The PDK used here is ASAP7 with modified .lib files: the timing, capacitance and power values were changed, while the .lef, .gds and wire RC files are unchanged. All results below are for the modified .lib, and differ from what the original PDK gives.

[config.mk]
export PLATFORM = asap7
export DESIGN_NAME = ex_stage
export DESIGN_NICKNAME = d
export VERILOG_FILES = /design/src/rtl/ex_stage.sv
export SDC_FILE = /design/constraint.sdc
export NUM_CORES = 1
export LEC_CHECK = 0
export BUFFER_PORTS_ARGS = -buffer_cell BUFx4_ASAP7_75t_R
export CORE_MARGIN = 3
export CORE_UTILIZATION = 58
export CORNER = TC
export DETAILED_ROUTE_END_ITERATION = 8
export GPL_ROUTABILITY_DRIVEN = 0
export GPL_TIMING_DRIVEN = 0
export PLACE_DENSITY = 0.88
export SYNTH_ARGS = -nofsm -noshare
export SYNTH_HDL_FRONTEND = slang
export SYNTH_SLANG_ARGS = --single-unit
export TC_NLDM_LIB_FILES = /design/modified/asap7sc7p5t_AO_RVT_TT_nldm_211120.lib /design/modified/asap7sc7p5t_INVBUF_RVT_TT_nldm_220122.lib /design/modified/asap7sc7p5t_OA_RVT_TT_nldm_211120.lib /design/modified/asap7sc7p5t_SIMPLE_RVT_TT_nldm_211120.lib /design/modified/asap7sc7p5t_SEQ_RVT_TT_nldm_220123.lib
[constraint.sdc]
# times in ps, capacitances in fF
create_clock -name clk -period 1260 [get_ports clk]
set_input_delay 63 -clock clk [delete_from_list [all_inputs] [get_ports clk]]
set_output_delay 63 -clock clk [all_outputs]
set_load 0.5 [all_outputs]
[src/rtl/ex_stage.sv]
// Purpose: RV32I execute stage -- ID/EX register, forwarding muxes, ALU, branch/jump resolution, target adder.
// Latency: D inputs appear on E outputs one clk after capture; ALU/target/PCSrc are combinational from E regs.
// Backpressure: none; StallE holds the ID/EX register, FlushE loads a bubble (flush beats stall).
module ex_stage #(
    parameter int XLEN = 32
) (
    input  logic            clk,
    input  logic            rst_n,
    input  logic            StallE,
    input  logic            FlushE,
    input  logic            RegWriteD,
    input  logic            MemWriteD,
    input  logic            JumpD,
    input  logic            BranchD,
    input  logic            ALUSrcD,
    input  logic [1:0]      ResultSrcD,
    input  logic [2:0]      ALUControlD,
    input  logic [XLEN-1:0] RD1D,
    input  logic [XLEN-1:0] RD2D,
    input  logic [XLEN-1:0] PCD,
    input  logic [XLEN-1:0] ImmExtD,
    input  logic [XLEN-1:0] PCPlus4D,
    input  logic [4:0]      Rs1D,
    input  logic [4:0]      Rs2D,
    input  logic [4:0]      RdD,
    input  logic [1:0]      ForwardAE,
    input  logic [1:0]      ForwardBE,
    input  logic [XLEN-1:0] ALUResultM,
    input  logic [XLEN-1:0] ResultW,
    output logic            RegWriteE,
    output logic            MemWriteE,
    output logic [1:0]      ResultSrcE,
    output logic [4:0]      Rs1E,
    output logic [4:0]      Rs2E,
    output logic [4:0]      RdE,
    output logic [XLEN-1:0] PCPlus4E,
    output logic [XLEN-1:0] ALUResultE,
    output logic [XLEN-1:0] WriteDataE,
    output logic [XLEN-1:0] PCTargetE,
    output logic            ZeroE,
    output logic            PCSrcE
);

    // Control half of the ID/EX register. An all-zero value is a bubble:
    // no register write, no memory write, no branch, no jump.
    typedef struct packed {
        logic       reg_write;
        logic       mem_write;
        logic       jump;
        logic       branch;
        logic       alu_src;
        logic [1:0] result_src;
        logic [2:0] alu_control;
    } ctrl_t;

    // Data half of the ID/EX register.
    typedef struct packed {
        logic [XLEN-1:0] rd1;
        logic [XLEN-1:0] rd2;
        logic [XLEN-1:0] pc;
        logic [XLEN-1:0] imm;
        logic [XLEN-1:0] pc_plus4;
        logic [4:0]      rs1;
        logic [4:0]      rs2;
        logic [4:0]      rd;
    } data_t;

    // ALU operation codes as produced by the ALU decoder.
    localparam logic [2:0] ALU_ADD = 3'b000;
    localparam logic [2:0] ALU_SUB = 3'b001;
    localparam logic [2:0] ALU_AND = 3'b010;
    localparam logic [2:0] ALU_OR  = 3'b011;
    localparam logic [2:0] ALU_SLT = 3'b101;

    // Forwarding select encoding from the hazard unit.
    localparam logic [1:0] FWD_REG = 2'b00;
    localparam logic [1:0] FWD_WB  = 2'b01;
    localparam logic [1:0] FWD_MEM = 2'b10;

    ctrl_t           ctrl_d;
    ctrl_t           ctrl_e;
    data_t           data_d;
    data_t           data_e;

    logic [XLEN-1:0] src_a;
    logic [XLEN-1:0] src_b_fwd;
    logic [XLEN-1:0] src_b;
    logic [XLEN-1:0] sum;
    logic [XLEN-1:0] diff;
    logic            slt_bit;
    logic [XLEN-1:0] alu_res;

    // Gather decode-stage inputs into the register payload.
    always_comb begin
        ctrl_d             = '0;
        ctrl_d.reg_write   = RegWriteD;
        ctrl_d.mem_write   = MemWriteD;
        ctrl_d.jump        = JumpD;
        ctrl_d.branch      = BranchD;
        ctrl_d.alu_src     = ALUSrcD;
        ctrl_d.result_src  = ResultSrcD;
        ctrl_d.alu_control = ALUControlD;

        data_d             = '0;
        data_d.rd1         = RD1D;
        data_d.rd2         = RD2D;
        data_d.pc          = PCD;
        data_d.imm         = ImmExtD;
        data_d.pc_plus4    = PCPlus4D;
        data_d.rs1         = Rs1D;
        data_d.rs2         = Rs2D;
        data_d.rd          = RdD;
    end

    // ID/EX register: reset > flush (bubble) > stall (hold) > load.
    always_ff @(posedge clk or negedge rst_n) begin
        if (!rst_n) begin
            ctrl_e <= '0;
            data_e <= '0;
        end else if (FlushE) begin
            ctrl_e <= '0;
            data_e <= '0;
        end else if (!StallE) begin
            ctrl_e <= ctrl_d;
            data_e <= data_d;
        end
    end

    // Forwarding muxes; 11 falls back to the register-file operand.
    always_comb begin
        src_a = data_e.rd1;
        case (ForwardAE)
            FWD_WB:  src_a = ResultW;
            FWD_MEM: src_a = ALUResultM;
            default: src_a = data_e.rd1;
        endcase

        src_b_fwd = data_e.rd2;
        case (ForwardBE)
            FWD_WB:  src_b_fwd = ResultW;
            FWD_MEM: src_b_fwd = ALUResultM;
            default: src_b_fwd = data_e.rd2;
        endcase
    end

    // ALU source B: immediate or the forwarded rs2 value.
    always_comb begin
        src_b = ctrl_e.alu_src ? data_e.imm : src_b_fwd;
    end

    // ALU: modulo-2^XLEN add/sub, bitwise and/or, signed set-less-than.
    // slt looks at the sign bits directly when they differ so that a
    // wrapped subtraction never yields the wrong answer.
    always_comb begin
        sum  = src_a + src_b;
        diff = src_a - src_b;
        if (src_a[XLEN-1] != src_b[XLEN-1]) begin
            slt_bit = src_a[XLEN-1];
        end else begin
            slt_bit = diff[XLEN-1];
        end

        alu_res = '0;
        case (ctrl_e.alu_control)
            ALU_ADD: alu_res = sum;
            ALU_SUB: alu_res = diff;
            ALU_AND: alu_res = src_a & src_b;
            ALU_OR:  alu_res = src_a | src_b;
            ALU_SLT: alu_res = {{(XLEN-1){1'b0}}, slt_bit};
            default: alu_res = '0;
        endcase
    end

    // Branch/jump resolution (beq only) and the branch-target adder.
    always_comb begin
        ALUResultE = alu_res;
        WriteDataE = src_b_fwd;
        ZeroE      = (alu_res == '0);
        PCSrcE     = (ctrl_e.branch & ZeroE) | ctrl_e.jump;
        PCTargetE  = data_e.pc + data_e.imm;
    end

    // Registered fields passed straight on to the next stage and hazard unit.
    always_comb begin
        RegWriteE  = ctrl_e.reg_write;
        MemWriteE  = ctrl_e.mem_write;
        ResultSrcE = ctrl_e.result_src;
        Rs1E       = data_e.rs1;
        Rs2E       = data_e.rs2;
        RdE        = data_e.rd;
        PCPlus4E   = data_e.pc_plus4;
    end

endmodule
[asap7_excerpts/config.mk]
# Some lines of asap7/config.mk
# A value set with ?= is a default, which the design's own settings replace.
export DONT_USE_CELLS          = *x1p*_ASAP7* *xp*_ASAP7*
export DONT_USE_CELLS          += SDF* ICG*
export PLACE_DENSITY ?= 0.60
export MIN_ROUTING_LAYER       ?= M2
export MIN_CLK_ROUTING_LAYER   ?= M4
export MAX_ROUTING_LAYER       ?= M7
[asap7_excerpts/tech.lef]
# Some lines of asap7/lef/asap7_tech_1x_201209.lef
LAYER M1
  TYPE ROUTING ;
  DIRECTION VERTICAL ;
  PITCH 0.036 ;
  WIDTH 0.018 ;
END M1
LAYER M2
  TYPE ROUTING ;
  DIRECTION HORIZONTAL ;
  WIDTH 0.018 ;
  PITCH 0.045 0.036 ;
END M2
LAYER M3
  TYPE ROUTING ;
  DIRECTION VERTICAL ;
  PITCH 0.036 ;
  WIDTH 0.018 ;
END M3
LAYER M4
  TYPE ROUTING ;
  DIRECTION HORIZONTAL ;
  PITCH 0.048 ;
  WIDTH 0.024 ;
END M4
LAYER M5
  TYPE ROUTING ;
  DIRECTION VERTICAL ;
  PITCH 0.048 ;
  WIDTH 0.024 ;
END M5
LAYER M6
  TYPE ROUTING ;
  DIRECTION HORIZONTAL ;
  PITCH 0.064 ;
  WIDTH 0.032 ;
END M6
LAYER M7
  TYPE ROUTING ;
  DIRECTION VERTICAL ;
  PITCH 0.064 ;
  WIDTH 0.032 ;
  TYPE ROUTING ;
  DIRECTION VERTICAL ;
END M7
# Some lines of asap7/lef/asap7sc7p5t_28_R_1x_220121a.lef
SITE asap7sc7p5t
  CLASS CORE ;
  SIZE 0.054 BY 0.270 ;
END asap7sc7p5t
[asap7_excerpts/setRC.tcl]
# Some lines of asap7/setRC.tcl
# Resistance in kohm and capacitance in fF, per um of wire. Final timing uses extracted values instead.
set_layer_rc -layer M2 -resistance 4.62311E-02 -capacitance 1.84542E-01
set_layer_rc -layer M3 -resistance 3.63251E-02 -capacitance 1.53955E-01
set_layer_rc -layer M4 -resistance 2.03083E-02 -capacitance 1.89434E-01
set_layer_rc -layer M5 -resistance 1.93005E-02 -capacitance 1.71593E-01
set_layer_rc -layer M6 -resistance 1.18619E-02 -capacitance 1.76146E-01
set_layer_rc -layer M7 -resistance 1.25311E-02 -capacitance 1.47030E-01
set_wire_rc -signal -resistance 3.23151E-02 -capacitance 1.73323E-01
set_wire_rc -clock -resistance 5.13971E-02 -capacitance 1.44549E-01
[asap7_excerpts/modified/cells.lib]
/* Modified .lib (not the original ASAP7 values) */
/* An excerpt, not the whole library; the values are the modified ones that the flow read. Cells:
   for some kinds of gate, the type with the most instances after synthesis of the first run. It
   also covers part of the worst setup path after synthesis of the first run. Delay tables are given
   for some arcs of that path, cut to the rows and columns near its slews and loads. Where several
   tables fit an arc's edges, the slowest sets its delay; tables that set no delay on this path are
   left out. Further tables are examples, with their first few index points only. All files have the
   units and conditions of the first. Everything else is left out. */
/* /design/modified/asap7sc7p5t_AO_RVT_TT_nldm_211120.lib (modified) */
library (asap7sc7p5t_AO_RVT_TT_nldm_211120) {
  delay_model : table_lookup;
  capacitive_load_unit (1,ff);
  leakage_power_unit : "1pW";
  time_unit : "1ps";
  voltage_unit : "1V";
  nom_voltage : 0.7;
  lu_table_template (delay_template_7x7_x1) {
    variable_1 : input_net_transition;
    variable_2 : total_output_net_capacitance;
  }
  power_lut_template (power_template_7x7_x1) {
    variable_1 : input_transition_time;
    variable_2 : total_output_net_capacitance;
  }
  cell (AO21x1_ASAP7_75t_R) {
    area : 0.08748;
    pin (Y) {
      direction : output;
      function : "(A1 * A2) + (B)";
      timing () {
        related_pin : "B";
        timing_sense : positive_unate;
        timing_type : combinational;
        when : "(!A1 * A2)";
        cell_fall (delay_template_7x7_x1) {
          index_1 ("5, 10, 20, 40");
          index_2 ("0.72, 1.44, 2.88");
          values ( \
            "27.6773, 31.7354, 38.7401", \
            "29.3377, 33.3962, 40.3966", \
            "32.7411, 36.7726, 43.7847", \
            "38.4925, 42.6599, 49.7859" \
          );
        }
      }
    }
    pin (A1) {
      direction : input;
      capacitance : 0.500422;
    }
    pin (A2) {
      direction : input;
      capacitance : 0.513018;
    }
    pin (B) {
      direction : input;
      capacitance : 0.513663;
    }
  }
  cell (AOI21x1_ASAP7_75t_R) {
    area : 0.11664;
    leakage_power () {
      value : 173.934;
    }
    pin (Y) {
      direction : output;
      function : "(!A1 * !B) + (!A2 * !B)";
      internal_power () {
        related_pin : "B";
        when : "(!A1 * !A2)";
        rise_power (power_template_7x7_x1) {
          index_1 ("5, 10, 20");
          index_2 ("0.36, 0.72, 1.44");
          values ( \
            "0.233364, 0.236996, 0.241426", \
            "0.228079, 0.232595, 0.236681", \
            "0.227838, 0.227782, 0.2292" \
          );
        }
      }
    }
    pin (A1) {
      direction : input;
      capacitance : 1.00127;
    }
    pin (A2) {
      direction : input;
      capacitance : 0.86696;
    }
    pin (B) {
      direction : input;
      capacitance : 1.02093;
    }
  }
}
/* /design/modified/asap7sc7p5t_INVBUF_RVT_TT_nldm_220122.lib (modified) */
library (asap7sc7p5t_INVBUF_RVT_TT_nldm_211120) {
  lu_table_template (delay_template_7x7_x1) {
    variable_1 : input_net_transition;
    variable_2 : total_output_net_capacitance;
  }
  cell (BUFx2_ASAP7_75t_R) {
    area : 0.0729;
    leakage_power () {
      value : 140.519;
    }
    pin (Y) {
      direction : output;
      function : "A";
      timing () {
        related_pin : "A";
        timing_sense : positive_unate;
        timing_type : combinational;
        cell_fall (delay_template_7x7_x1) {
          index_1 ("10, 20, 40");
          index_2 ("1.44, 2.88");
          values ( \
            "20.5574, 23.6892", \
            "24.311, 27.3555", \
            "30.8767, 34.09" \
          );
        }
      }
    }
    pin (A) {
      direction : input;
      capacitance : 0.65182;
    }
  }
  cell (INVx1_ASAP7_75t_R) {
    area : 0.04374;
    leakage_power () {
      value : 49.1124;
    }
    pin (Y) {
      direction : output;
      function : "!A";
      timing () {
        related_pin : "A";
        timing_sense : negative_unate;
        timing_type : combinational;
        cell_rise (delay_template_7x7_x1) {
          index_1 ("40, 80");
          index_2 ("1.44, 2.88, 5.76");
          values ( \
            "28.5641, 38.9658, 55.1474", \
            "38.8102, 53.4622, 74.961" \
          );
        }
      }
    }
    pin (A) {
      direction : input;
      capacitance : 0.626127;
    }
  }
}
/* /design/modified/asap7sc7p5t_OA_RVT_TT_nldm_211120.lib (modified) */
library (asap7sc7p5t_OA_RVT_TT_nldm_211120) {
  lu_table_template (delay_template_7x7_x1) {
    variable_1 : input_net_transition;
    variable_2 : total_output_net_capacitance;
  }
  cell (OA21x2_ASAP7_75t_R) {
    area : 0.10206;
    leakage_power () {
      value : 163.596;
    }
    pin (Y) {
      direction : output;
      function : "(A1 * B) + (A2 * B)";
      timing () {
        related_pin : "A1";
        timing_sense : positive_unate;
        timing_type : combinational;
        cell_rise (delay_template_7x7_x1) {
          index_1 ("5, 10, 20");
          index_2 ("1.44, 2.88");
          values ( \
            "17.2486, 20.2644", \
            "18.4923, 21.5061", \
            "21.1993, 24.1673" \
          );
        }
      }
    }
    pin (A1) {
      direction : input;
      capacitance : 0.52695;
    }
    pin (A2) {
      direction : input;
      capacitance : 0.555646;
    }
    pin (B) {
      direction : input;
      capacitance : 0.544021;
    }
  }
}
/* /design/modified/asap7sc7p5t_SIMPLE_RVT_TT_nldm_211120.lib (modified) */
library (asap7sc7p5t_SIMPLE_RVT_TT_nldm_211120) {
  lu_table_template (delay_template_7x7_x1) {
    variable_1 : input_net_transition;
    variable_2 : total_output_net_capacitance;
  }
  power_lut_template (power_template_7x7_x1) {
    variable_1 : input_transition_time;
    variable_2 : total_output_net_capacitance;
  }
  cell (AND2x2_ASAP7_75t_R) {
    area : 0.08748;
    leakage_power () {
      value : 146.79;
    }
    pin (Y) {
      direction : output;
      function : "(A * B)";
    }
    pin (A) {
      direction : input;
      capacitance : 0.565491;
    }
    pin (B) {
      direction : input;
      capacitance : 0.615797;
    }
  }
  cell (AND4x1_ASAP7_75t_R) {
    area : 0.10206;
    pin (Y) {
      direction : output;
      function : "(A * B * C * D)";
      timing () {
        related_pin : "D";
        timing_sense : positive_unate;
        timing_type : combinational;
        cell_fall (delay_template_7x7_x1) {
          index_1 ("10, 20, 40");
          index_2 ("0.72, 1.44");
          values ( \
            "23.0697, 26.6617", \
            "27.8446, 31.3767", \
            "35.5579, 39.2289" \
          );
        }
      }
    }
    pin (A) {
      direction : input;
      capacitance : 0.695705;
    }
    pin (B) {
      direction : input;
      capacitance : 0.64645;
    }
    pin (C) {
      direction : input;
      capacitance : 0.642686;
    }
    pin (D) {
      direction : input;
      capacitance : 0.664301;
    }
  }
  cell (MAJx2_ASAP7_75t_R) {
    area : 0.13122;
    leakage_power () {
      value : 275.297;
    }
    pin (Y) {
      direction : output;
      function : "(A * B) + (A * C) + (B * C)";
      timing () {
        related_pin : "C";
        timing_sense : positive_unate;
        timing_type : combinational;
        when : "(A * !B)";
        cell_rise (delay_template_7x7_x1) {
          index_1 ("5, 10, 20, 40");
          index_2 ("1.44, 2.88");
          values ( \
            "26.8441, 31.2115", \
            "28.5066, 32.8778", \
            "31.4609, 35.8062", \
            "36.4433, 40.8545" \
          );
        }
      }
    }
    pin (A) {
      direction : input;
      capacitance : 0.573713;
    }
    pin (B) {
      direction : input;
      capacitance : 1.0826;
    }
    pin (C) {
      direction : input;
      capacitance : 0.92065;
    }
  }
  cell (NAND2x1_ASAP7_75t_R) {
    area : 0.08748;
    leakage_power () {
      value : 105.833;
    }
    pin (Y) {
      direction : output;
      function : "(!A) + (!B)";
      timing () {
        related_pin : "A";
        timing_sense : negative_unate;
        timing_type : combinational;
        cell_rise (delay_template_7x7_x1) {
          index_1 ("10, 20");
          index_2 ("1.44, 2.88");
          values ( \
            "19.8517, 27.4002", \
            "24.5684, 32.2104" \
          );
        }
      }
      internal_power () {
        related_pin : "B";
        rise_power (power_template_7x7_x1) {
          index_1 ("5, 10, 20");
          index_2 ("0.72, 1.44, 2.88");
          values ( \
            "0.155116, 0.161286, 0.166284", \
            "0.149014, 0.153848, 0.15944", \
            "0.142977, 0.146655, 0.152227" \
          );
        }
      }
    }
    pin (A) {
      direction : input;
      capacitance : 0.930772;
    }
    pin (B) {
      direction : input;
      capacitance : 0.930911;
    }
  }
  cell (NOR2x1_ASAP7_75t_R) {
    area : 0.08748;
    leakage_power () {
      value : 85.3453;
    }
    pin (Y) {
      direction : output;
      function : "(!A * !B)";
      timing () {
        related_pin : "B";
        timing_sense : negative_unate;
        timing_type : combinational;
        cell_fall (delay_template_7x7_x1) {
          index_1 ("40, 80");
          index_2 ("0.72, 1.44");
          values ( \
            "19.4034, 24.8595", \
            "25.6393, 32.9698" \
          );
        }
      }
    }
    pin (A) {
      direction : input;
      capacitance : 0.961306;
    }
    pin (B) {
      direction : input;
      capacitance : 0.976493;
    }
  }
  cell (OR2x2_ASAP7_75t_R) {
    area : 0.08748;
    leakage_power () {
      value : 208.759;
    }
    pin (Y) {
      direction : output;
      function : "(A) + (B)";
    }
    pin (A) {
      direction : input;
      capacitance : 0.57259;
    }
    pin (B) {
      direction : input;
      capacitance : 0.588463;
    }
  }
  cell (OR3x1_ASAP7_75t_R) {
    area : 0.08748;
    pin (Y) {
      direction : output;
      function : "(A) + (B) + (C)";
      timing () {
        related_pin : "C";
        timing_sense : positive_unate;
        timing_type : combinational;
        cell_fall (delay_template_7x7_x1) {
          index_1 ("10, 20, 40");
          index_2 ("0.72, 1.44, 2.88");
          values ( \
            "25.0036, 28.0969, 33.2141", \
            "26.7997, 29.8887, 34.9847", \
            "29.9713, 33.0907, 38.222" \
          );
        }
      }
    }
    pin (A) {
      direction : input;
      capacitance : 0.668405;
    }
    pin (B) {
      direction : input;
      capacitance : 0.62496;
    }
    pin (C) {
      direction : input;
      capacitance : 0.625283;
    }
  }
  cell (TIEHIx1_ASAP7_75t_R) {
    area : 0.04374;
    leakage_power () {
      value : 1.12235;
    }
    pin (H) {
      direction : output;
      function : "1";
    }
  }
  cell (XNOR2x2_ASAP7_75t_R) {
    area : 0.16038;
    leakage_power () {
      value : 305.133;
    }
    pin (Y) {
      direction : output;
      function : "(A * B) + (!A * !B)";
    }
    pin (A) {
      direction : input;
      capacitance : 1.06992;
    }
    pin (B) {
      direction : input;
      capacitance : 1.03438;
    }
  }
  cell (XOR2x2_ASAP7_75t_R) {
    area : 0.16038;
    pin (Y) {
      direction : output;
      function : "(A * !B) + (!A * B)";
      timing () {
        related_pin : "B";
        timing_sense : negative_unate;
        timing_type : combinational;
        when : "A";
        cell_rise (delay_template_7x7_x1) {
          index_1 ("5, 10");
          index_2 ("2.88, 5.76, 11.52");
          values ( \
            "40.3205, 47.5524, 60.7344", \
            "42.2527, 49.4565, 62.6521" \
          );
        }
      }
    }
    pin (A) {
      direction : input;
      capacitance : 1.01292;
    }
    pin (B) {
      direction : input;
      capacitance : 1.06923;
    }
  }
}
/* /design/modified/asap7sc7p5t_SEQ_RVT_TT_nldm_220123.lib (modified) */
library (asap7sc7p5t_SEQ_RVT_TT_nldm_220123) {
  lu_table_template (delay_template_7x7) {
    variable_1 : input_net_transition;
    variable_2 : total_output_net_capacitance;
  }
  power_lut_template (passive_power_template_7x1) {
    variable_1 : input_transition_time;
  }
  cell (DFFASRHQNx1_ASAP7_75t_R) {
    area : 0.37908;
    leakage_power () {
      value : 326.067;
    }
    pin (QN) {
      direction : output;
      function : "IQN";
      timing () {
        related_pin : "CLK";
        timing_sense : non_unate;
        timing_type : rising_edge;
        cell_rise (delay_template_7x7) {
          index_1 ("5, 10, 20");
          index_2 ("0.72, 1.44");
          values ( \
            "63.0818, 69.4613", \
            "65.2032, 71.5806", \
            "69.3303, 75.729" \
          );
        }
      }
    }
    pin (CLK) {
      direction : input;
      capacitance : 0.50456;
      internal_power () {
        when : "(!D * !RESETN * !SETN * !QN)";
        rise_power (passive_power_template_7x1) {
          index_1 ("5, 10, 20");
          values ( \
            "0.160208, 0.158465, 0.155537" \
          );
        }
      }
    }
    pin (D) {
      direction : input;
      capacitance : 0.61223;
    }
    pin (RESETN) {
      direction : input;
      capacitance : 0.806371;
    }
    pin (SETN) {
      direction : input;
      capacitance : 1.1766;
    }
    ff (IQN,IQNN) {
      clear : "!SETN";
      clocked_on : "CLK";
      next_state : "!D";
      preset : "!RESETN";
    }
  }
}
(results with the modified .lib)
# Word level (Yosys, flattened, before mapping)
# Index checks and enable logic that the tools add are counted.
dict set report word_totals {
  reg_bits 185
  input_bits 257
  out_inout_bits 149
}
dict set report op_classes {
  add_sub_neg 3
  n_eq_ne 10
  n_mux 9
  n_bitwise 4
  reduce_logical 2
}
# cell count
set ops {}
lappend ops {{175-bit two-way mux} 2}
lappend ops {{32-bit one-hot mux with 5 select lines} 1}
lappend ops {{32-bit one-hot mux with 2 select lines} 2}
lappend ops {{32-bit adder} 2}
lappend ops {{32-bit AND} 1}
lappend ops {{32-bit logical NOT} 1}
lappend ops {{32-bit two-way mux} 1}
lappend ops {{32-bit OR} 1}
lappend ops {{32-bit subtractor} 1}
lappend ops {{10-bit two-way mux} 2}
lappend ops {{3-bit by 2-bit equality test with 1-bit output, second input constant} 2}
lappend ops {{2-bit by 1-bit equality test with 1-bit output, second input constant} 2}
lappend ops {{2-bit equality test, second input constant} 2}
lappend ops {{3-bit by 1-bit equality test with 1-bit output, second input constant} 1}
lappend ops {{3-bit equality test, second input constant} 1}
lappend ops {{3-bit logical NOT} 1}
lappend ops {{2-bit by 1-bit != test with 1-bit output, second input constant} 1}
lappend ops {{1-bit AND} 1}
lappend ops {{1-bit two-way mux} 1}
lappend ops {{1-bit != test} 1}
lappend ops {{1-bit OR} 1}

# Longest topological paths before layout
# Gate-level depths: netlist of the first run.
dict set report depth {
  depth_word 9
  depth_mapped 27
  depth_no_buf 22
}

# Worst setup path before layout of the first run
# OpenSTA, ideal clock, no wires.
dict set report synth_path {
  path_kind {input-to-output}
  start {input port ForwardAE[1]}
  end {output port PCSrcE}
  arrival_time_ps 971.1
  required_ps 1197.0
  slack_ps 225.9
  path_stages 25
  path_buffers 3
  path_cell_list {XOR2x2 BUFx3 BUFx2 NOR2x1 AO221x1 INVx1 XNOR2x2 OR4x1 OR5x1 OR3x1 AND2x2 NAND2x1 MAJx2 MAJx2 FAx1 AND4x1 AO21x1 BUFx2 NOR3x1 AND4x1 AND5x1 AND4x1 AND5x1 AND5x1 AO21x2}
}
dict set report synth_between {
  elab_chain_len 8
}
# item line
set synth_rtl {}
lappend synth_rtl {{from (decl)} 26} ;# input logic [1:0] ForwardAE,
lappend synth_rtl {{2-bit equality test or 2-bit by 1-bit equality test with 1-bit output (tied branches)} 132} ;# case (ForwardAE)
lappend synth_rtl {{32-bit one-hot mux with 2 select lines (*)} 132}
lappend synth_rtl {{32-bit subtractor or 1-bit != test (tied branches)} {156, 157}}
lappend synth_rtl {{1-bit two-way mux} 157} ;# if (src_a[XLEN-1] != src_b[XLEN-1]) begin
lappend synth_rtl {{32-bit one-hot mux with 5 select lines (*)} 164} ;# case (ctrl_e.alu_control)
lappend synth_rtl {{named net ALUResultE[0]} 37} ;# output logic [XLEN-1:0] ALUResultE,
lappend synth_rtl {{32-bit logical NOT (*)} 178} ;# ZeroE = (alu_res == '0);
lappend synth_rtl {{1-bit AND (*)} 179} ;# PCSrcE = (ctrl_e.branch & ZeroE) | ctrl_e.jump;
lappend synth_rtl {{1-bit OR (*)} 179}
lappend synth_rtl {{to (decl)} 41} ;# output logic PCSrcE
# The timed path passes the listed nets; every way through them passes the cells marked *.

# Worst setup path in the final report of the first run
dict set report layout_path {
  start {input port ForwardAE[0]}
  end {output port PCSrcE}
}
dict set report layout_between {
  elab_chain_len 8
}
# item line
set layout_rtl {}
lappend layout_rtl {{2-bit equality test or 2-bit by 1-bit equality test with 1-bit output (tied branches)} 132}
lappend layout_rtl {{32-bit one-hot mux with 2 select lines (*)} 132}
lappend layout_rtl {{32-bit subtractor or 1-bit != test (tied branches)} {156, 157}}
lappend layout_rtl {{1-bit two-way mux} 157}
lappend layout_rtl {{32-bit one-hot mux with 5 select lines (*)} 164}
lappend layout_rtl {{32-bit logical NOT (*)} 178}
lappend layout_rtl {{1-bit AND (*)} 179}
lappend layout_rtl {{1-bit OR (*)} 179}
# Every way passes the cells marked *; elsewhere a longest branch is shown, timed or not.

# Use of the excerpt's cells after synthesis of the first run
# lib_cell count total_area_um2
set synth_cells_by_type {}
lappend synth_cells_by_type {NAND2x1 337 29.481}
lappend synth_cells_by_type {AOI21x1 205 23.911}
lappend synth_cells_by_type {DFFASRHQNx1 185 70.130}
lappend synth_cells_by_type {BUFx2 180 13.122}
lappend synth_cells_by_type {OR2x2 154 13.472}
lappend synth_cells_by_type {INVx1 148 6.474}
lappend synth_cells_by_type {AND2x2 97 8.486}
lappend synth_cells_by_type {AO21x1 97 8.486}
lappend synth_cells_by_type {NOR2x1 91 7.961}
lappend synth_cells_by_type {MAJx2 84 11.022}
lappend synth_cells_by_type {XNOR2x2 81 12.991}
lappend synth_cells_by_type {OR3x1 66 5.774}
lappend synth_cells_by_type {OA21x2 61 6.226}
lappend synth_cells_by_type {XOR2x2 37 5.934}
lappend synth_cells_by_type {AND4x1 34 3.470}
lappend synth_cells_by_type {TIEHIx1 1 0.044}
lappend synth_cells_by_type {{types not in the excerpt (34)} 378 51.249}
lappend synth_cells_by_type {total 2236 278.230}

# Cell delays on the worst setup path before layout of the first run
# OpenSTA, ideal clock, no wires.
dict set report synth_path_start {
  path_kind {input-to-output}
  port_arrival_ps 63.0
}
# lib_cell pins edges in_slew_ps output_load_fF arc_delay_ps t_out_ps
set synth_arcs {}
lappend synth_arcs {XOR2x2 {B to Y} {fall to rise} 0.0 5.16 44.1 107.1}
lappend synth_arcs {BUFx3 {A to Y} {rise to rise} 31.5 9.44 35.8 142.9}
lappend synth_arcs {BUFx2 {A to Y} {rise to rise} 32.5 9.76 43.9 186.8}
lappend synth_arcs {NOR2x1 {B to Y} {rise to fall} 47.3 0.43 18.2 205.1}
lappend synth_arcs {AO221x1 {C to Y} {fall to fall} 18.3 3.60 59.5 264.6}
lappend synth_arcs {INVx1 {A to Y} {fall to rise} 41.0 2.56 37.0 301.6}
lappend synth_arcs {XNOR2x2 {A to Y} {rise to fall} 44.0 3.61 54.4 356.0}
lappend synth_arcs {OR4x1 {C to Y} {fall to fall} 21.7 1.21 36.3 392.2}
lappend synth_arcs {OR5x1 {E to Y} {fall to fall} 15.2 0.63 40.3 432.6}
lappend synth_arcs {OR3x1 {C to Y} {fall to fall} 13.4 0.62 25.2 457.7}
lappend synth_arcs {AND2x2 {B to Y} {fall to fall} 9.8 0.90 25.3 483.0}
lappend synth_arcs {NAND2x1 {A to Y} {fall to rise} 10.8 2.55 26.0 509.1}
lappend synth_arcs {MAJx2 {C to Y} {rise to rise} 38.2 0.92 34.4 543.5}
lappend synth_arcs {MAJx2 {C to Y} {rise to rise} 12.8 1.75 30.3 573.8}
lappend synth_arcs {FAx1 {A to CON} {rise to fall} 17.4 0.65 20.6 594.4}
lappend synth_arcs {AND4x1 {D to Y} {fall to fall} 30.1 0.51 30.7 625.1}
lappend synth_arcs {AO21x1 {B to Y} {fall to fall} 11.2 0.65 29.4 654.5}
lappend synth_arcs {BUFx2 {A to Y} {fall to fall} 14.6 1.73 22.9 677.4}
lappend synth_arcs {NOR3x1 {B to Y} {fall to rise} 10.9 0.66 16.2 693.6}
lappend synth_arcs {AND4x1 {D to Y} {rise to rise} 18.2 0.59 40.3 733.9}
lappend synth_arcs {AND5x1 {E to Y} {rise to rise} 18.4 0.66 54.8 788.7}
lappend synth_arcs {AND4x1 {D to Y} {rise to rise} 21.4 0.59 40.9 829.6}
lappend synth_arcs {AND5x1 {E to Y} {rise to rise} 18.3 0.59 54.4 884.0}
lappend synth_arcs {AND5x1 {E to Y} {rise to rise} 20.5 1.07 57.3 941.3}
lappend synth_arcs {AO21x2 {A1 to Y} {rise to rise} 25.9 0.50 29.8 971.1}
dict set report synth_path_end {
  arrival_time_ps 971.1
  required_ps 1197.0
  slack_ps 225.9
}

(results with the modified .lib)
==> results of run 1 <==
==> state kept, by name (all words and copies together), names as in the netlist <==
register,count
ctrl_e,6
RegWriteE,1
Rs2E,5
MemWriteE,1
PCPlus4E,32
ResultSrcE,2
RdE,5
Rs1E,5
data_e,128
==> power groups by stage <==
stage          sequential [mW]  clock (mW)  combinational [mW]
2_1_floorplan           0.0833           0               0.229
3_3_place_gp            0.0855           0               0.304
3_5_place_dp            0.0857           0               0.309
4_1_cts                 0.0842       0.162               0.311
5_1_grt                 0.0848       0.167               0.326
6_report                0.0843       0.163               0.314
==> worst max-delay path by stage <==
stage	slack [ps]	to	from
2_1_floorplan	226	PCSrcE	ForwardAE[1]
3_3_place_gp	64	PCSrcE	ForwardAE[0]
3_5_place_dp	61	PCSrcE	ForwardAE[0]
4_1_cts	30	PCSrcE	ctrl_e[5]
5_1_grt	21	PCSrcE	ctrl_e[5]
6_report	45	PCSrcE	ForwardAE[0]
==> stage by stage <==
stage / util / worst slack [ps] / power (mW)
after floorplan: - / 226 / 0.313
after global placement: 0.703 / 64.4 / 0.390
after detailed placement: 0.705 / 60.6 / 0.395
after CTS: 0.727 / 30.0 / 0.557
after global routing: 0.727 / 21.3 / 0.578
final: 0.727 / 45.5 / 0.560
==> logic make-up after synthesis <==
kind of cell,synth area share
AND/OR/NAND/NOR,0.303
AO/OA/AOI/OAI,0.259
buffers and inverters,0.0744
flip-flops,0.252
XOR/XNOR,0.0693
adder cells (fa/ha/maj),0.0426
other,0.000157
==> cells in the final DEF (no fill, tap or decap), drive strengths merged, types with 3 or more instances in the layout <==
master / synthesis / routed
OR4: 26 / 26
TIEHI: 1 / 185
AO21: 100 / 100
MAJ: 84 / 84
OA31: 7 / 7
NAND3: 17 / 17
OR5: 3 / 3
AO221: 53 / 53
OAI22: 4 / 4
NOR2: 91 / 91
DFFASRHQN: 185 / 185
OR2: 154 / 154
AO31: 12 / 12
AO22: 5 / 5
AOI21: 205 / 205
AOI22: 5 / 5
NAND2: 337 / 337
FA: 4 / 4
XOR2: 37 / 37
OA21: 61 / 61
AND4: 37 / 37
AOI221: 33 / 33
XNOR2: 83 / 83
INV: 149 / 154
OAI21: 32 / 32
AND2: 97 / 97
NOR3: 5 / 5
OA211: 25 / 25
OA22: 9 / 9
AO211: 5 / 5
AOI211: 4 / 4
BUF: 190 / 632
AO32: 6 / 6
CKINVDC: 0 / 8
OR3: 66 / 66
OA221: 4 / 4
AND5: 7 / 7
AND3: 88 / 88
==> cell usage after synthesis (all sizes together) (6+ instances only) <==
library cell and number:
AND2 97, AND3 88, AND4 37, AND5 7, AO21 100, AO221 53
AO31 12, AO32 6, AOI21 205, AOI221 33, BUF 190, DFFASRHQN 185
INV 149, MAJ 84, NAND2 337, NAND3 17, NOR2 91, OA21 61
OA211 25, OA22 9, OA31 7, OAI21 32, OR2 154, OR3 66
OR4 26, XNOR2 83, XOR2 37
==> layout make-up <==
class                           count  area [um^2]  area share
Timing Repair Buffer              423         43.4       0.126
Tie cell                          185         8.09      0.0236
Sequential cell                   185         70.1       0.204
Buffer                            190         14.1      0.0412
Clock buffer                       19         5.69      0.0166
Clock inverter                     13         3.22     0.00939
Inverter                          149         6.56      0.0191
Tap cell                          160         4.67      0.0136
Multi-Input combinational cell   1711          187       0.546
==> worst max-delay path: cells and delay by family <==
| kind | cells | cell delay (ps) |
|---|---|---|
| AOI/OAI and AO/OA | 3 | 135 |
| adders and majority gates | 3 | 96 |
| buffers and inverters | 9 | 283 |
| and+or+nand+nor | 13 | 511 |
| xor gates and xnor gates | 1 | 51 |
==> per-layer routing <==
metal,GRT usage,routed length (um),vias up
M4,0.0861,1820,382
M7,0.00297,23,-
M5,0.0668,753,14
M2,0.271,2600,12800
M6,0.0000779,12,4
M3,0.262,4150,2384
M1,-,-,8708
==> repair_timing <==
action / CTS / global route
hold endpoints to repair: 63 / 0
resized for setup: 0 / 1
setup endpoints to repair: 0 / 1
hold buffers: 18 / 0
==> results.txt, run 1 <==
The depth of the worst register-to-register path came out at 7. The Yosys warning count was 1; the number of port buffers was 403. The number of different library cells used by synthesis comes to 50.

The required time of the critical path was 1197 ps; the vertical die dimension was 27.9 um. The tools report the critical hold path startpoint as PCD[28]. The tools report the net switching power as 0.282 mW. STA classifies the critical path endpoint as a primary output. For the area of the core, the log shows 472 um^2.

Cell internal power was estimated by the tool at 0.278 mW. The switching part of the total power was 0.503; the antenna cell count was 0. The logs give 0 for the remaining global-route overflow and 3123 for the number of nets in the final layout.

Max-cap violations in this run came to 0. The area growth from synthesis to layout was 23.4%; the post-CTS setup buffer count was 0. The H-tree level count was 4.

The final hold violation count came out at 0. The netlist area before placement came out at 278 um^2. After clock tree synthesis, the clock-pin slew on the worst setup and hold paths is 20 ps.

For this design the static power due to leakage is 312 nW. The die is 27.9 um wide. Detailed placement finished with a half-perimeter wire length of 7.98 mm. The buffer cell driving the clock tree root was BUFx8_ASAP7_75t_R. The register bit total from synthesis came out at 185. The share of final-layout standard cells stronger than drive strength 1 was 0.431; the TritonCTS buffer count was 17. Dividing total power by cell area gives a power density of 1630 nW/um^2.

The final layout contains routed wiring with a total length of 9.36 mm. The critical path launch point type was an input pin. The worst hold path terminates at data_e[107]. At the worst endpoint, the arrival time is 1152 ps. After detailed placement, the total cell area comes to 333 um^2. In this run, the number of DRC markers left after iteration 0 of detailed routing was 656.

The path type of the worst min-delay path was input pin to flip-flop. The tools report the number of pins exceeding their max-slew limit in the final report as 0. The number of detailed-routing iterations run before antenna repair was 5; the maximum clock path buffer count was 2. The cell depth of the worst min-delay path was 3. The floorplan has 80 rows. In the post-synthesis netlist, the biggest area contributors are DFFASRHQNx1_ASAP7_75t_R, NAND2x1_ASAP7_75t_R, AOI21x1_ASAP7_75t_R.

The worst register-to-register path begins at ctrl_e[5]. The critical path in this run is classified as input pin to primary output. Hold timing on the final database bottoms out at a slack of 2.26 ps. The part of the total power dissipated in the clock network is 0.290, and the share of power burned in combinational logic is 0.560. The smallest clock period supported by the final layout is computed as 1215 ps.

The reg-to-reg endpoint was ctrl_e[5]. The run gives 0.206 as the worst relative slew slack. The tools report the starting density of the core as 0.589. The post-synthesis area per instance came out at 0.124 um^2. Of all nets on the critical path, the largest fanout is 10. Setup repair after global routing left no endpoint under its margin. The count of nets left with antenna violations once routing finished came out at 0.

On the worst path, the slowest cell contributes a delay of 72 ps. For this run, the leading register cell type out of synthesis is DFFASRHQNx1_ASAP7_75t_R. On the final layout, the worst clock skew is 0 ps. Setup violations remaining at the end of the flow were counted as 0. The final critical-path share of the clock period came out at 0.964. The slowest cell on the critical path was AO221x1_ASAP7_75t_R. Entering global routing, the biggest net connects 70 pins. TritonCTS built the clock tree. The clock reaches the later pin of the worst-skew pair after 91 ps. In the routed layout, each cell is associated on average with a via count of 7.99. The global-route wire length before repair was 13.3 mm. Fmax: 823 MHz. Counting every sink on the clock net gives 185. The run gives 0.252 as the proportion of synthesized chip area in sequential cells. The overall routing resource usage was 0.139. For the via count of the first global-routing pass, the log shows 22000. In the synthesized netlist, the number of instances is 2236. The area of the die was 779 um^2; the share of the synthesized area in the top cell type was 0.252. For this block, the via count after detailed routing is 24300.

The run gives 2985 as the placed instance count. In this run the count of I/O pins placed on the die edge is 406. The run gives 0.00120 V as the maximum resistive drop on vdd. After the flow finishes, the layout carries non-filler instances totaling 3035. The flow ran to the end, and the final reports show no timing, DRC or antenna violations. For the final design instance area without fill, the log shows 343 um^2. At the pin with the least slew margin, the transition time is 254 ps. The biggest area contributor in the post-synthesis netlist is DFFASRHQNx1_ASAP7_75t_R. Setup slack on the worst reg-to-reg path comes out at 892 ps. The wire length per cell after detailed routing was 3.09 um; the remaining routing DRC violations was 0. The post-synthesis async set-or-reset flop share came out at 1.00. The filler cells instantiated in the layout total 2435. Setup total negative slack on the finished layout was measured at 0 ps.

The sequential share of power was 0.150.
Power figures use the tool's default switching activity.
==> run 2: changes to the inputs <==
--- a/config.mk
+++ b/config.mk
@@ -5,8 +5,10 @@
 export SDC_FILE = /design/constraint.sdc
 export NUM_CORES = 1
 export LEC_CHECK = 0
+export ABC_AREA = 1
+export ABC_CLOCK_PERIOD_IN_PS = 1260
 export BUFFER_PORTS_ARGS = -buffer_cell BUFx4_ASAP7_75t_R
-export CORE_MARGIN = 3
+export CORE_MARGIN = 1
 export CORE_UTILIZATION = 58
 export CORNER = TC
 export DETAILED_ROUTE_END_ITERATION = 8
(results with the modified .lib)
==> run 2 against run 1 <==
Critical path type is now flip-flop to primary output. Utilization grew 0.089 points. Global-route usage grew 4.5 points. Non-clock buffer count shrank 69. First-iteration DRC count shrank 34%. Hold slack lost 0.99 ps.
==> results.txt, run 2 <==
The I/O pin count was 406 (unchanged); the starting density of the core was 0.586 (-0.00335). The minimum clock period after layout was 999 ps (-215 ps); the vertical die dimension was 23.5 um (-16%). The final hold slack came out at 1.27 ps (-0.986 ps).

In the layout the commonest cells are INVx1_ASAP7_75t_R, BUFx4_ASAP7_75t_R, OAI21x1_ASAP7_75t_R. Number of detailed-routing iterations run before antenna repair: 4 (-1). The core utilization of the finished layout came out at 0.727 (+0.000891). Sorting the synthesized cells by how often they occur yields INVx1_ASAP7_75t_R, OAI21x1_ASAP7_75t_R, NOR2x1_ASAP7_75t_R. The launch instance of the worst register-to-register path was ctrl_e[5]. The remaining routing DRC violations was 0 (unchanged); the wire length per cell after detailed routing was 2.86 um (-7.2%). By area the synthesized netlist is led by DFFASRHQNx1_ASAP7_75t_R, OAI21x1_ASAP7_75t_R, AO22x1_ASAP7_75t_R. Share of final-layout standard cells stronger than drive strength 1: 0.353 (-0.0776). The depth of the worst register-to-register path is 4 (-3), and the die outline width is 23.5 um (-16%). The final design instance area without fill was 332 um^2 (-3.3%); the post-placement worst setup slack was 318 ps (+257 ps).

The xor and xnor fraction of the mapped netlist area is 0.0739 (+0.00463), and the placed instance count is 2983 (-0.067%). The cell area after placement is 322 um^2 (-3.3%). The flow ran to the end, and the final reports show no timing, DRC or antenna violations. TritonCTS built the clock tree.

Critical path class: flip-flop to primary output. Maximum resistive drop on vdd: 0.00153 V (+28%). The share of the synthesized area in the top cell type works out to 0.263 (+0.0105).

The global-route wire length before repair is 12.6 mm (-5.1%), and the simple logic cell fraction of the synthesized area is 0.177 (-0.126). The run gives 0 (unchanged) as the final hold violation count. By area, the combinational part of the netlist is dominated by compound AO/OA/AOI/OAI gates. The peak per-stage delay on the critical path is 68 ps (-4 ps), and the proportion of synthesized chip area in sequential cells is 0.263 (+0.0105). The power density relative to cell area came out at 1690 nW/um^2 (+3.7%). Most instantiated flip-flop cell in the synthesis netlist: DFFASRHQNx1_ASAP7_75t_R.

The library cell with the highest instance count after synthesis is INVx1_ASAP7_75t_R. The number of cells in the finished layout apart from fillers was 3022 (-0.43%); the total power was 0.562 mW (+0.23%). The tools report the critical hold path startpoint as ResultSrcD[1]. In this run the worst hold path is classified as input pin to flip-flop. The tools report the insertion delay to the later sink of the worst-skew pair as 92 ps (about the same). Leaving out fill and tap cells, the most frequent cell in the layout is INVx1_ASAP7_75t_R.

The number of pins exceeding their max-slew limit in the final report came out at 0 (unchanged). Library cell occupying the most area in the post-synthesis netlist: DFFASRHQNx1_ASAP7_75t_R. The synthesized netlist cell count was 2234 (-0.089%); the register bit total from synthesis was 185 (unchanged).

The HPWL after detailed placement came out at 7.23 mm (-9.4%). H-tree level count: 4 (unchanged). The worst reg-to-reg setup slack is 977 ps (+86 ps). Synthesized-area fraction occupied by ao, oa, aoi and oai cells: 0.372 (+0.113). The tools report the area of the core as 456 um^2 (-3.4%).

In this run the critical register-to-register path is captured at ctrl_e[5]. The residual antenna-violating net count after detailed routing is 0 (unchanged), and the post-synthesis async set-or-reset flop share is 1.00 (unchanged). Slowest cell on the critical path: DFFASRHQNx1_ASAP7_75t_R.

For the Yosys warning count, the log shows 1 (unchanged). The pin count of the biggest net entering global routing came out at 73 (+4.3%). The tools report the setup clock skew after layout as 0 ps (unchanged).

The total negative slack for setup checks was 0 ps (unchanged); the setup-violating endpoint count in the final report was 0 (unchanged). Setup repair after global routing left no endpoint under its margin. Number of nets in the final layout: 3112 (-0.35%). The tools report the final critical-path setup slack as 261 ps (+215 ps).

The run gives 0.184 (+0.0453) as the overall routing resource usage. The number of flip-flops under the largest register name came out at 128 (unchanged). The post-synthesis adder-cell area fraction was 0.00502 (-0.0375); the worst relative slew slack was 0.251 (+0.0446). The worst-path maximum fanout was 10 (unchanged).

The detailed-route via count was 23900 (-1.6%). The via count of the first global-routing pass came out at 21800 (-0.92%). The TritonCTS buffer count is 17 (unchanged), and the final critical-path share of the clock period is 0.793 (-0.171). Following the worst setup path forward leads to its endpoint at ZeroE. The number of cell rows was 79 (-1.3%); the post-synthesis area per instance was 0.120 um^2 (-3.9%). Starting DRC count in detailed routing: 430 (-34%).

STA classifies the critical path endpoint as a primary output. The total wire length after detailed routing was 8.65 mm (-7.6%). More flip-flops sit in one register than any other, and that register is data_e. The tools report the fmax as 1000 MHz (+22%). The maximum clock path buffer count was 2 (unchanged); the cell depth of the worst min-delay path was 2 (-1). The clock transition time at the flip-flop clock pins of the worst setup and hold paths works out to 21 ps (+2 ps). The actual slew at the worst max-slew pin was 240 ps (-14.3 ps).

The run gives 0 (unchanged) as the antenna cell count. The tools report the area of the die as 550 um^2 (-29%). The critical path launch point type is a flip-flop. The netlist area before placement came out at 267 um^2 (-4.0%). The critical path launch point is ctrl_e[5]. Among the stages of the critical path, the cell type that occurs most often is OAI21x1_ASAP7_75t_R.

For the count of distinct cell types in the synthesized netlist, the log shows 40 (-20%). Via density per instance: 7.90 (-1.1%). The number of port buffers is 405 (+0.50%), and the remaining global-route overflow is 0 (unchanged). The number of clock sinks seen by CTS is 185 (unchanged), and the data arrival time at the worst-slack endpoint is 936 ps (-215 ps). The required time of the critical path came out at 1197 ps (about the same). Compared with the post-synthesis result, the final layout area differs by 24.2%.

The max capacitance violation total came out at 0 (unchanged). The buffer cell driving the clock tree root was BUFx8_ASAP7_75t_R. Reported leakage power: 282 nW (-9.7%).
run 2: repair_timing:
action / 4_1_cts / 5_1_grt
gates resized for setup: 0 / 0
setup buffers: 0 / 0
hold endpoints to repair: 46 / 0
hold buffers: 7 / 0
run 2: how the worst min path moves through the flow:
stage                          endpoint  slack, ps
after detailed placement    data_e[168]         64
after floorplan               MemWriteE         37
after global routing       PCPlus4E[21]       0.06
final                     ResultSrcE[1]          1
after CTS                  PCPlus4E[17]       0.05
after global placement      data_e[142]         92
run 2: worst max-delay path, delay by kind of cell, from the launching register on:
kind / cells / cell delay (ps)
buf+inv: 8 / 261
fa+ha+maj: 1 / 23
simple gates: 8 / 239
flops: 1 / 68
compound gates: 9 / 188
xor+xnor: 1 / 50
run 2: metal layers:
| layer | GRT usage | wire length (um) | vias to the layer above | share of wire |
|---|---|---|---|---|
| M1 | - | - | 8386 | - |
| M2 | 0.380 | 2470 | 12600 | 0.29 |
| M3 | 0.377 | 4190 | 2465 | 0.48 |
| M4 | 0.0875 | 1510 | 376 | 0.17 |
| M5 | 0.0613 | 473 | 4 | 0.055 |
| M6 | 0 | 1 | 2 | 0.00012 |
| M7 | 0 | 0 | - | 0 |
run 2: logic make-up (layout without fill, tap and decap cells):
| family | count (synthesis) | after routing |
|---|---|---|
| xor+xnor | 123 | 123 |
| buf+inv | 567 | 1013 |
| simple gates | 518 | 518 |
| fa+ha+maj | 8 | 8 |
| flops | 185 | 185 |
| other cells | 1 | 185 |
| compound gates | 832 | 832 |
run 2: layout make-up:
| cell class | instances | area [um^2] |
|---|---|---|
| clock buffers | 18 | 5.51 |
| well taps | 158 | 4.61 |
| inverters | 437 | 19.5 |
| repair buffers | 414 | 42.8 |
| multi-input cells | 1481 | 168 |
| fillers | 2194 | 124 |
| flip-flops and latches | 185 | 70.1 |
| clock inverters | 14 | 3.76 |
| tie cells | 185 | 8.09 |
| plain buffers | 130 | 9.93 |
run 2: report_power, final:
part	leakage, nW	switching [mW]	internal (mW)
logic	238	0.194	0.119
registers	32.2	0.00929	0.0751
clock network	11.6	0.0979	0.0657
==> run 3: changes to the inputs <==
--- a/config.mk
+++ b/config.mk
@@ -6,7 +6,7 @@
 export NUM_CORES = 1
 export LEC_CHECK = 0
 export ABC_AREA = 1
-export ABC_CLOCK_PERIOD_IN_PS = 1260
+export ABC_CLOCK_PERIOD_IN_PS = 980
 export BUFFER_PORTS_ARGS = -buffer_cell BUFx4_ASAP7_75t_R
 export CORE_MARGIN = 1
 export CORE_UTILIZATION = 58
==> constraint.sdc (replaced) <==
# times in ps, capacitances in fF
create_clock -name clk -period 980 [get_ports clk]
set_input_delay 49 -clock clk [delete_from_list [all_inputs] [get_ports clk]]
set_output_delay 49 -clock clk [all_outputs]
set_load 0.5 [all_outputs]
(results with the modified .lib)
==> run 3 against run 2 <==
Critical path depth down 2. Sequential power up 29%. Clock skew unchanged. Power up 32%. Clock power up 30%. Non-clock buffer count up 183. Hold slack better by 3.6 ps. Final cell count up 6.1%. Via count up 7.3%. Register-to-register slack worse by 260 ps. Largest cell class unchanged.
==> results.txt, run 3 (synthesized netlist as in run 2, its figures left out) <==
The startpoint identified for the worst hold timing path is PCPlus4D[12]. The vertical die dimension was 23.5 um (unchanged). In the layout the commonest cells are INVx1_ASAP7_75t_R, BUFx4_ASAP7_75t_R, BUFx2_ASAP7_75t_R. The global-route wire length before repair is 13.5 mm (+7.8%).

The tools report the setup-violating endpoint count in the final report as 0 (unchanged). Setup repair after global routing left no endpoint under its margin. The final hold violation count is 0 (unchanged), and the area of the die is 550 um^2 (unchanged). The maximum clock path buffer count came out at 2 (unchanged). For the overall routing resource usage, the log shows 0.198 (+0.0136). The logs give 4 (unchanged) for the number of detailed-routing iterations run before antenna repair and 0.314 (+0.0628) for the worst relative slew slack. The tree is rooted in a BUFx8_ASAP7_75t_R. Leaving out fill and tap cells, the most frequent cell in the layout is INVx1_ASAP7_75t_R. For this design, the slowest cell found on the critical path is DFFASRHQNx1_ASAP7_75t_R. For the reported leakage power, the log shows 295 nW (+4.7%).

By instance count, the cell type seen most on the critical path is OAI21x1_ASAP7_75t_R. The max capacitance violation total was 0 (unchanged); the required time of the critical path was 931 ps (-266 ps). The run gives 0 ps (unchanged) as the setup clock skew after layout. The run gives 4 (unchanged) as the H-tree level count. The peak per-stage delay on the critical path was 100 ps (+31 ps); the via count of the first global-routing pass was 23200 (+6.4%). The total wire length after detailed routing came out at 9.29 mm (+7.4%). Wire length per cell after detailed routing: 2.90 um (+1.3%).

The run gives 185 (unchanged) as the number of clock sinks seen by CTS. For the starting density of the core, the log shows 0.586 (unchanged). The worst-path maximum fanout is 6 (-4). The TritonCTS buffer count came out at 17 (unchanged). The run finished with clean final reports. The pin count of the biggest net entering global routing is 73 (unchanged). The maximum resistive drop on vdd was 0.00207 V (+36%); the minimum clock period after layout was 945 ps. The share of final-layout standard cells stronger than drive strength 1 works out to 0.392 (+0.0392).

The number of port buffers is 405 (unchanged). The area growth from synthesis to layout is 29.3%. The insertion delay to the later sink of the worst-skew pair was 92 ps (about the same). The worst setup path is launched from a flip-flop. The clock transition time at the flip-flop clock pins of the worst setup and hold paths was 20 ps (-2 ps).

The run gives 1928 (-12%) as the fill cell instance count of the final layout. The final critical-path share of the clock period works out to 0.964. The setup path with the least slack is of type flip-flop to primary output.

For the final design instance area without fill, the log shows 345 um^2 (+4.1%). Cell depth of the worst min-delay path: 3 (+1). The tools report the total negative slack for setup checks as 0 ps (unchanged). The starting DRC count in detailed routing is 501 (+17%), and the number of pins exceeding their max-slew limit in the final report is 0 (unchanged).

The data arrival time at the worst-slack endpoint is 896 ps (-40 ps). The residual antenna-violating net count after detailed routing is 0 (unchanged), and the via density per instance is 7.99 (+1.2%). The power density relative to cell area works out to 2140 nW/um^2 (+26%). The remaining global-route overflow was 0 (unchanged); the detailed-route via count was 25600 (+7.3%). The min-delay analysis places its worst path in the category input pin to flip-flop.

The cell area after placement came out at 322 um^2 (unchanged). In this run the worst setup path begins at data_e[50]. The run gives 7.23 mm (unchanged) as the HPWL after detailed placement. The number of flip-flops under the largest register name works out to 128 (unchanged).

The I/O pin count is 406 (unchanged), and the number of cell rows is 79 (unchanged). In this run the critical register-to-register path is launched from ctrl_e[5]. TritonCTS built the clock tree. The die outline width was 23.5 um (unchanged). The number of nets in the final layout came out at 3295 (+5.9%). The antenna cell count is 0 (unchanged).

The run gives 0 (unchanged) as the remaining routing DRC violations. The register with the most flip-flops in the final layout is data_e. For this run, the top clock speed supported by timing is 1060 MHz. Endpoint class of the critical path: a primary output.

The actual slew at the worst max-slew pin was 220 ps (-20.1 ps); the area of the core was 456 um^2 (unchanged). The depth of the worst register-to-register path was 4 (unchanged).
run 3: cell type report:
class / count / area (um^2) / share of cell area
inverters: 437 / 19.5 / 0.0564
multi-input cells: 1481 / 168 / 0.485
plain buffers: 130 / 10.0 / 0.0290
repair buffers: 597 / 56.1 / 0.163
well taps: 158 / 4.61 / 0.0133
clock inverters: 14 / 3.76 / 0.0109
tie cells: 185 / 8.09 / 0.0234
flip-flops and latches: 185 / 70.1 / 0.203
clock buffers: 18 / 5.51 / 0.0160
run 3: worst paths after layout:
kind | slack [ps] | to
min in group asynchronous | 5 | data_e[68]
max in group asynchronous | 875 | data_e[53]
hold reg to reg | 92 | PCPlus4E[20]
setup / recovery | 35 | ZeroE
hold / removal | 5 | PCPlus4E[12]
setup reg to reg | 717 | ctrl_e[5]
run 3: repair_timing:
action,4_1_cts,5_1_grt
setup endpoints to repair,2,2
setup buffers,0,2
hold buffers,188,0
resized for setup,1,7
endpoints found under the hold margin,226,0
run 3: report_power, final:
part,internal [mW],switching (mW)
sequential,0.0966,0.0123
combinational,0.159,0.257
clock,0.0844,0.129
total,0.340,0.398
run 3: metrics by stage:
stage          power [mW]  utilization  std cells  hold slack, ps  worst slack [ps]
5_1_grt             0.757        0.757       3205            4.11              1.51
2_1_floorplan       0.403            -       2418            23.0               224
3_3_place_gp        0.498        0.704       2981            88.0              75.4
6_report            0.739        0.757       3205            4.83              34.9
3_5_place_dp        0.505        0.706       2983            50.3              65.6
4_1_cts             0.723        0.756       3203            3.05              3.07
run 3: layer usage:
layer | GRT usage | wire length (um) | vias to the layer above
M7 | 0 | 0 | -
M6 | 0 | 4 | 0
M5 | 0.0695 | 525 | 4
M4 | 0.0868 | 1690 | 438
M3 | 0.411 | 4590 | 3029
M2 | 0.404 | 2480 | 13400
M1 | - | - | 8752
run 3: worst max-delay path: cells and delay by family (launching register included):
kind / cells / cell delay [ps]
and+or+nand+nor: 10 / 314
AOI/OAI and AO/OA: 8 / 196
buffers and inverters: 6 / 163
DFF: 1 / 100
adders and majority gates: 1 / 23
